==> src/rtl/ula8_seq_ctrl_pkg.sv <==
// Shared definitions for the 8-bit sequencer around the 4-bit ULA slice:
// FSM state encoding, slice select codes and the nibble width.
package ula_defs;

   localparam int NIBBLE_W = 4;
   localparam int WORD_W   = 2 * NIBBLE_W;

   typedef enum logic [1:0] {
      IDLE = 2'b00,
      HI   = 2'b01,
      LO   = 2'b10,
      DONE = 2'b11
   } state_e;

   // Select codes as seen on {X2, X1, X0} of the slice.
   localparam logic [2:0] OP_PASS_A = 3'b000;
   localparam logic [2:0] OP_PASS_B = 3'b001;
   localparam logic [2:0] OP_AND    = 3'b010;
   localparam logic [2:0] OP_OR     = 3'b011;
   localparam logic [2:0] OP_XOR    = 3'b100;
   localparam logic [2:0] OP_NOT_A  = 3'b101;
   localparam logic [2:0] OP_ADD    = 3'b110;
   localparam logic [2:0] OP_SUB    = 3'b111;

endpackage

==> src/rtl/ula8_merge.sv <==
// Combines the high and low nibble captures of the slice into the 8-bit
// result and compare flags, including the early-exit compare case.
module ula8_merge
   import ula_defs::*;
(
   input  logic                cmp_i,
   input  logic                early_i,
   input  logic [NIBBLE_W-1:0] f_hi_i,
   input  logic [NIBBLE_W-1:0] f_lo_i,
   input  logic                igual_hi_i,
   input  logic                menor_hi_i,
   input  logic                igual_lo_i,
   input  logic                menor_lo_i,
   output logic [WORD_W-1:0]   result_o,
   output logic                igual_o,
   output logic                menor_o
);

   always_comb begin
      result_o = '0;
      igual_o  = 1'b0;
      menor_o  = 1'b0;
      if (!cmp_i) begin
         result_o = {f_hi_i, f_lo_i};
      end else if (early_i) begin
         // High nibbles already differ, so the high compare decides alone.
         menor_o = menor_hi_i;
      end else begin
         igual_o = igual_hi_i & igual_lo_i;
         menor_o = menor_hi_i | (igual_hi_i & menor_lo_i);
      end
   end

endmodule

==> src/rtl/ula8_seq_ctrl.sv <==
// 8-bit operation sequencer over a shared 4-bit ULA slice (high nibble, then
// low nibble). Define ULA_SEQ_EARLY_EXIT_EN to finish compares after HI when
// the high nibbles differ.
module ula8_seq_ctrl
   import ula_defs::*;
(
   input  logic                clock_i,
   input  logic                reset_ni,
   input  logic                start_i,
   input  logic [2:0]          op_i,
   input  logic                cmp_i,
   input  logic [WORD_W-1:0]   a_i,
   input  logic [WORD_W-1:0]   b_i,
   output logic                busy_o,
   output logic                done_o,
   output logic [WORD_W-1:0]   result_o,
   output logic                igual_o,
   output logic                menor_o,
   output logic [NIBBLE_W-1:0] ula_a_o,
   output logic [NIBBLE_W-1:0] ula_b_o,
   output logic                ula_x0_o,
   output logic                ula_x1_o,
   output logic                ula_x2_o,
   input  logic [NIBBLE_W-1:0] ula_f_i,
   input  logic                ula_igual_i,
   input  logic                ula_menor_i
);

   state_e              state_q, state_d;
   logic [WORD_W-1:0]   a_q, b_q;
   logic [2:0]          op_q;
   logic                cmp_q;
   logic [NIBBLE_W-1:0] f_hi_q, f_lo_q;
   logic                igual_hi_q, menor_hi_q, igual_lo_q, menor_lo_q;
   logic [WORD_W-1:0]   result_q;
   logic                igual_q, menor_q;

   logic                accept, cap_hi, cap_lo, finish, early;
   logic [2:0]          sel;
   logic [NIBBLE_W-1:0] m_f_hi, m_f_lo;
   logic                m_igual_hi, m_menor_hi, m_igual_lo, m_menor_lo;
   logic [WORD_W-1:0]   m_result;
   logic                m_igual, m_menor;

   always_comb begin
      state_d = state_q;
      accept  = 1'b0;
      cap_hi  = 1'b0;
      cap_lo  = 1'b0;
      finish  = 1'b0;
      early   = 1'b0;
      ula_a_o = '0;
      ula_b_o = '0;
      sel     = '0;
      case (state_q)
         IDLE: begin
            if (start_i) begin
               accept  = 1'b1;
               state_d = HI;
            end
         end
         HI: begin
            ula_a_o = a_q[WORD_W-1:NIBBLE_W];
            ula_b_o = b_q[WORD_W-1:NIBBLE_W];
            sel     = op_q;
            cap_hi  = 1'b1;
            state_d = LO;
`ifdef ULA_SEQ_EARLY_EXIT_EN
            if (cmp_q && !ula_igual_i) begin
               early   = 1'b1;
               finish  = 1'b1;
               state_d = DONE;
            end
`endif
         end
         LO: begin
            ula_a_o = a_q[NIBBLE_W-1:0];
            ula_b_o = b_q[NIBBLE_W-1:0];
            sel     = op_q;
            cap_lo  = 1'b1;
            finish  = 1'b1;
            state_d = DONE;
         end
         DONE: state_d = IDLE;
         default: state_d = IDLE;
      endcase
   end

   assign ula_x0_o = sel[0];
   assign ula_x1_o = sel[1];
   assign ula_x2_o = sel[2];

   // Merge sees this cycle's slice outputs so results are valid in DONE.
   assign m_f_hi     = cap_hi ? ula_f_i     : f_hi_q;
   assign m_igual_hi = cap_hi ? ula_igual_i : igual_hi_q;
   assign m_menor_hi = cap_hi ? ula_menor_i : menor_hi_q;
   assign m_f_lo     = cap_lo ? ula_f_i     : f_lo_q;
   assign m_igual_lo = cap_lo ? ula_igual_i : igual_lo_q;
   assign m_menor_lo = cap_lo ? ula_menor_i : menor_lo_q;

   ula8_merge u_merge (
      .cmp_i      (cmp_q),
      .early_i    (early),
      .f_hi_i     (m_f_hi),
      .f_lo_i     (m_f_lo),
      .igual_hi_i (m_igual_hi),
      .menor_hi_i (m_menor_hi),
      .igual_lo_i (m_igual_lo),
      .menor_lo_i (m_menor_lo),
      .result_o   (m_result),
      .igual_o    (m_igual),
      .menor_o    (m_menor)
   );

   always_ff @(posedge clock_i or negedge reset_ni) begin
      if (!reset_ni) begin
         state_q    <= IDLE;
         a_q        <= '0;
         b_q        <= '0;
         op_q       <= '0;
         cmp_q      <= 1'b0;
         f_hi_q     <= '0;
         f_lo_q     <= '0;
         igual_hi_q <= 1'b0;
         menor_hi_q <= 1'b0;
         igual_lo_q <= 1'b0;
         menor_lo_q <= 1'b0;
         result_q   <= '0;
         igual_q    <= 1'b0;
         menor_q    <= 1'b0;
      end else begin
         state_q <= state_d;
         if (accept) begin
            a_q   <= a_i;
            b_q   <= b_i;
            op_q  <= op_i;
            cmp_q <= cmp_i;
         end
         if (cap_hi) begin
            f_hi_q     <= ula_f_i;
            igual_hi_q <= ula_igual_i;
            menor_hi_q <= ula_menor_i;
         end
         if (cap_lo) begin
            f_lo_q     <= ula_f_i;
            igual_lo_q <= ula_igual_i;
            menor_lo_q <= ula_menor_i;
         end
         if (finish) begin
            result_q <= m_result;
            igual_q  <= m_igual;
            menor_q  <= m_menor;
         end
      end
   end

   assign busy_o   = (state_q != IDLE);
   assign done_o   = (state_q == DONE);
   assign result_o = result_q;
   assign igual_o  = igual_q;
   assign menor_o  = menor_q;

endmodule

==> config.mk <==
export PLATFORM = ihp-sg13g2
export DESIGN_NAME = ula8_seq_ctrl
export DESIGN_NICKNAME = d
export VERILOG_FILES = /design/src/rtl/ula8_seq_ctrl_pkg.sv /design/src/rtl/ula8_merge.sv /design/src/rtl/ula8_seq_ctrl.sv
export SDC_FILE = /design/constraint.sdc
export NUM_CORES = 1
export LEC_CHECK = 0
export ABC_AREA = 1
export BUFFER_PORTS_ARGS = -buffer_cell sg13g2_buf_1
export CAP_MARGIN = 20
export CORE_MARGIN = 25
export CORE_UTILIZATION = 45
export CTS_CLUSTER_SIZE = 7
export DETAILED_ROUTE_END_ITERATION = 6
export GPL_ROUTABILITY_DRIVEN = 1
export PLACE_DENSITY = 0.75
export SYNTH_ARGS = -nofsm -noshare
export SYNTH_HDL_FRONTEND = slang
export SYNTH_SLANG_ARGS = --single-unit
==> constraint.sdc <==
create_clock -name clock_i -period 0.9 [get_ports clock_i]
set_clock_uncertainty 0.1 [all_clocks]
set_input_delay 0.09 -clock clock_i [delete_from_list [all_inputs] [get_ports clock_i]]
set_output_delay 0.09 -clock clock_i [all_outputs]
set_load 0.1 [all_outputs]
==> flow_metrics.tcl, run 1 <==
set metrics [dict create \
    gr-usage-metal3_pct 8.95 \
    drv_fanout 0 \
    core_region_area_sq_um 6520 \
    status "finished, violations left" \
    finalHoldViolations 0 \
    r2r_cells 9 \
    cp_max_fo 7 \
    num_tap_cells 0 \
    power.density_nw_per_um2 1890 \
    swShare_pct 37.7 \
    timing.final.crit_period_ps 1120 \
    drc 0 \
    netlist_instances 166 \
    avgSynthCellArea_sq_um 18.6 \
    slew_headroom_pct 92.8 \
    grt_pass1_vias 1632 \
    worst_ep_arrival_time_ps 930 \
    grt_use_metal4_pct 0 \
    design.die.area_sq_um 17700 \
    post_dp_cell_area_sq_um 3970 \
    peakVddDrop_v 0.0278 \
    crit_buf_inv 4 \
    fin_nets 317 \
    yosysUniqueCellTypes 20 \
    r2r_slack_ps -140 \
    grt_usage_pct 5.64 \
    violations "setup timing" \
    clockPowerShare_pct 9.0 \
    setup_slack_ps -217 \
    endpoint_kind "primary output" \
    p_total_uw 9090 \
    start_kind "flip-flop" \
    gr-usage-metal2_pct 14.2 \
    r2r_start "state_q[1]" \
    syn-num-nets 195 \
    leakage_uw 0.155 \
    routed_wl_um 6880 \
    combPwrFrac_pct 50.9 \
    grt_pass1_wl_um 10800 \
    dp_hpwl_um 5260 \
    drv_cap 0 \
    hold_class "in -> async" \
    cts_tree "done" \
    row_count 21 \
    htree_levels 3 \
    r2r_end "menor_o" \
    tns_ps -4680 \
    diodes 0 \
    rsz0062_at_grt "yes" \
    cp.required_ps 710 \
    setup_viol 44 \
    p_sw_uw 3420 \
    cts_inserted_buffers 9 \
    dieWidth_um 133 \
    clockRootBuffer "buf_4" \
    grt_max_degree 9 \
    ys_ff_latch 39 \
    wire_per_inst_um 23.6 \
    path_clk_slew_ps 40 \
    io_buffers 51 \
    cpLargestDelayFamily "buffers and inverters" \
    initial_core_util_pct 47.5 \
    p_int_uw 5660 \
    cpMaxStageDelayCell "dfrbpq_2" \
    fin_hold_ws_ps 72.9 \
    clockBufferDepth 2 \
    drtPass1Iterations 4 \
    cpPeakStageDelay_ps 200 \
    worst_slew_pin_slew_ps 180 \
    crit_type "reg -> out" \
    final_core_util_pct 73.7 \
    maxSlewViolCount 0 \
    clock_latency_ps 220 \
    grt_antenna_before_repair 0 \
    drive_gt1_share_pct 25.7 \
    drt-initial-drc-count 50 \
    fin_crit_sh_pct 124 \
    viasPerCell 5.20 \
    crit_path_cell_trace "inv_2 -> nand2_2 -> inv_4 -> buf_8 -> nand2_2 -> o21ai_1 -> buf_8" \
    netlist_area_sq_um 3090 \
    io_pins 52 \
    gr-total-overflow 0 \
    grt-busiest-layer "Metal2" \
    place.gp.congestion 0.530 \
    cts.sinks 39 \
    die_y_um 133 \
    vias 1519 \
    final_area_sq_um 4800 \
    area_growth_pct 55.4 \
    synth_warnings 1 \
    drt.antenna.violating_nets 0 \
    synth_seq_area_share_pct 61.8 \
    fmax_mhz 895 \
    seqPwrFrac_pct 40.1 \
]
## worst max-delay path by stage
| stage | startpoint | endpoint | depth (start not counted) |
|---|---|---|---|
| finish | state_q[0] | ula_b_o[1] | 7 |
| detailed placement | state_q[1] | a_q[5] | 5 |
| global placement | state_q[1] | a_q[5] | 5 |
| CTS | state_q[1] | ula_a_o[2] | 5 |
| global route | state_q[0] | ula_b_o[1] | 7 |
| floorplan | state_q[1] | ula_a_o[0] | 4 |
## metrics by stage
step,cells,setup WS [ps]
after floorplan,166,-522
after global placement,240,-69.2
after global routing,292,-302
after detailed placement,240,-100
final,292,-217
after CTS,288,-250
## power by group through the flow
stage | clock network [uW] | registers (uW) | logic, uW
after CTS | 840 | 3640 | 4540
final | 817 | 3640 | 4620
after floorplan | 0 | 4020 | 2350
after global placement | 0 | 3660 | 4180
after global routing | 911 | 3710 | 4880
after detailed placement | 0 | 3680 | 4250
## metal layers
metal   routed length [um]  vias up
Metal4                 109        0
Metal5                   0        -
Metal2                3670      684
Metal1                   -      815
Metal3                3100       20
## final cells by class
type | count | area (sq um)
fillers | 268 | 1710
clock inverters | 1 | 5.44
inverters | 24 | 143
multi-input cells | 96 | 987
repair buffers | 118 | 1590
clock buffers | 14 | 167
flip-flops and latches | 39 | 1910
## registers in the layout, indices dropped and copies added, names as in the netlist, 2 cells and up
name / count
a_q: 8
state_q: 2
b_q: 8
result_o: 8
f_hi_q: 4
op_q: 3
## timing repair
| item | CTS | global route |
|---|---|---|
| hold endpoints to repair | 29 | 0 |
| setup buffers | 6 | 6 |
| hold buffers | 27 | 0 |
| pin swaps | 4 | 4 |
| setup endpoints to repair | 38 | 46 |
| gates resized for setup | 11 | 12 |
## cells in the final DEF, fill, tap and decap left out
cell           netlist  final
nor2_1              11      8
nand3_1              3      3
nand4_1              2      2
and2_2               0      3
dlygate4sd3_1        0     27
buf_1                0     54
inv_1               22     22
nor2_2               1      4
nand2_1             26     18
inv_2                1      1
buf_4                3     23
nor3_1               3      2
nand2b_1             1      1
a21o_1               3      3
inv_4                1      2
buf_2                2      5
dfrbpq_1            39     37
a21oi_1             10     10
dfrbpq_2             0      2
nor3_2               0      1
mux2_1              12     12
nand2_2              3     11
buf_8                2     23
o21ai_1             18     18
## synth_stat cells (all sizes together)
| cell type | number | area, sq um |
|---|---|---|
| nand2b | 1 | 9.07 |
| nor3 | 3 | 27.2 |
| inv | 24 | 138 |
| buf | 7 | 109 |
| mux2 | 12 | 218 |
| nor2 | 12 | 90.7 |
| a21o | 3 | 38.1 |
| o21ai | 18 | 163 |
| nand2 | 29 | 221 |
| nand3 | 3 | 27.2 |
| a21oi | 10 | 90.7 |
| nand4 | 2 | 21.8 |
| and2 | 3 | 27.2 |
| dfrbpq | 39 | 1910 |
## cells by family after synthesis
| kind of cell | count (synthesis) | synth area share [%] |
|---|---|---|
| buf+inv | 31 | 7.98 |
| flops | 39 | 61.8 |
| simple gates | 53 | 13.7 |
| compound gates | 31 | 9.45 |
| mux | 12 | 7.04 |
No activity file was read; power rests on OpenSTA's default activity.
==> run 2: changes to the inputs <==
- ABC_AREA: 1 -> default
- PLACE_DENSITY: 0.75 -> 0.76
==> run 2 against run 1 <==
  * The flow still finishes with violations (setup timing)
  * Sequential share of layout area fell by 1.9 points
  * Global-route usage increased by 0.13 points
  * Critical path depth shrank 1
  * Largest power group unchanged
  * Clock power about the same
==> flow_metrics.tcl, run 2 <==
set metrics [dict create \
    drv_cap 0 \
    crit_end "ula_a_o[0]" \
    r2r_start "state_q[0]" \
    synth_warnings 1 \
    worst_slew_pin_slew_ps 226 \
    start_kind "flip-flop" \
    design.die.area_sq_um 17100 \
    grt_pass1_vias 1516 \
    clockRootBuffer "buf_4" \
    final_area_sq_um 4910 \
    synth_seq_area_share_pct 63.6 \
    finalHoldViolations 0 \
    hold_class "reg -> reg" \
    preCtsSetupSlack_ps -94.1 \
    r2r_cells 6 \
    yosysMostFrequentCell "dfrbpq_1" \
    num_tap_cells 0 \
    crit_path_cell_trace "buf_2 -> nor2b_2 -> buf_8 -> a22oi_1 -> inv_4 -> buf_16" \
    drc 0 \
    synth_top_cell_by_area "dfrbpq_1" \
    fin_nets 279 \
    diodes 0 \
    timing.final.crit_period_ps 1180 \
    drt.antenna.violating_nets 0 \
    layout.cells.non_filler 254 \
    synth_top_area_share_pct 63.6 \
    leakage_uw 0.134 \
    cp_max_fo 7 \
    io_buffers 51 \
    startpoint "state_q[1]" \
    core_region_area_sq_um 6060 \
    netlist_instances 131 \
    setup_slack_ps -280 \
    cpLargestDelayFamily "buffers and inverters" \
    initial_core_util_pct 48.3 \
    maxSlewViolCount 0 \
    placed_cells 203 \
    gr-total-overflow 0 \
    crit_type "reg -> out" \
    cp_num_cells 6 \
    row_count 20 \
    grt_usage_pct 5.76 \
    dieWidth_um 131 \
    fmax_mhz 848 \
    final_core_util_pct 81.0 \
    worst_ep_arrival_time_ps 990 \
    r2r_end "a_q[7]" \
    dp_hpwl_um 4820 \
    yosysUniqueCellTypes 16 \
    ys_top_cells_by_area "dfrbpq_1 (64%), mux2_1 (16%), nand2b_1 (3.1%), o21ai_1 (3.1%), a22oi_1 (3.0%)" \
    violations "setup timing" \
    area_growth_pct 67.7 \
    path_clk_slew_ps 40 \
    drv_fanout 0 \
    cpPeakStageDelay_ps 200 \
    post_dp_cell_area_sq_um 3850 \
    r2r_slack_ps -260 \
    cp.required_ps 710 \
    cpMaxStageDelayCell "dfrbpq_2" \
    synthFlopType "dfrbpq_1" \
    viasPerCell 5.37 \
    die_y_um 131 \
    clock_latency_ps 230 \
    fin_hold_ws_ps 188 \
    setup_viol 47 \
    status "finished, violations left" \
    drtPass1Iterations 4 \
    crit_buf_inv 4 \
    drt-initial-drc-count 43 \
    grt_pass1_wl_um 10700 \
    wire_per_inst_um 28.3 \
    cts_tree "done" \
    rsz0062_at_grt "yes" \
    routed_wl_um 7190 \
    mostFrequentLayoutCells "buf_1 (43), dfrbpq_1 (36), dlygate4sd3_1 (27)" \
    netlist_area_sq_um 2930 \
    ys_ff_latch 38 \
    vias 1363 \
    clockBufferDepth 2 \
    synthTopCellsByCount "dfrbpq_1 (38), mux2_1 (26), inv_1 (11)" \
    holdPathStages 2 \
    cts_inserted_buffers 9 \
    place.gp.congestion 0.535 \
    power.density_nw_per_um2 2090 \
    drive_gt1_share_pct 31.1 \
    endpoint_kind "primary output" \
    cts.sinks 38 \
    syn-num-nets 160 \
    slew_headroom_pct 91.0 \
    fin_crit_sh_pct 131 \
    io_pins 52 \
    peakVddDrop_v 0.0139 \
    grt_max_degree 9 \
    avgSynthCellArea_sq_um 22.4 \
    grt_antenna_before_repair 0 \
    htree_levels 3 \
    layout_commonest_cell "buf_1" \
]
run 2: changes by cell type after synthesis, sizes merged, moves of 2 or more:
cell	delta
o21ai	-8
inv	-13
nor2	-12
mux2	+14
a22oi	+8
nand3	-3
nand2b	+9
nor2b	+2
nand2	-19
a21o	-3
a21oi	-8
nor3	-3
or2	+2
run 2: area by class of cell:
type,instances,area (sq um)
flip-flops and latches,38,1870
repair buffers,115,1820
fillers,206,1150
multi-input cells,75,947
clock buffers,13,160
inverters,11,103
clock inverters,2,10.9
run 2: logic make-up (layout without fill, tap and decap cells):
family	Yosys count	after routing	share of synthesized area, %
and+or+nand+nor	29	29	8.55
DFF	38	38	63.6
buffers and inverters	18	141	5.08
AOI/OAI and AO/OA	20	20	6.68
muxes	26	26	16.1
run 2: through the flow:
step	power, uW	TNS, ps
after global routing	10600	-10790
after CTS	10000	-6130
final	10300	-8500
after detailed placement	8300	-1920
after global placement	8210	-1410
after floorplan	6690	-3850
run 2: worst min-delay path by stage:
stage	start	endpoint	slack, ps
final	result_o[3]	result_o[3]	190
after global routing	reset_ni	b_q[6]	200
after CTS	reset_ni	b_q[6]	170
after detailed placement	result_o[7]	result_o[7]	180
after global placement	result_o[3]	result_o[3]	170
after floorplan	reset_ni	a_q[0]	90
run 2: report_power, final:
group          internal (uW)  switching (uW)
Sequential              3390             325
Combinational           2790            2940
Clock                    423             395
run 2: repair_timing:
| item | 4_1_cts | 5_1_grt |
|---|---|---|
| hold buffers | 27 | 0 |
| pin swaps | 11 | 15 |
| setup endpoints to repair | 37 | 49 |
| endpoints found under the hold margin | 32 | 0 |
| setup buffers | 8 | 7 |
| gates resized for setup | 25 | 19 |
run 2: worst register-to-register path, stage by stage, from the launching register on:
cell	delay, ps
dfrbpq_2	190
buf_2	80
buf_8	70
or2_2	140
or2_2	200
buf_8	120
mux2_1	140
run 2: routing by layer:
layer	vias up	track usage (%)	wire length, um
Metal2	639	14.3	3910
Metal4	0	0.184	115
Metal1	709	-	-
Metal5	-	0	0
Metal3	15	9.14	3160
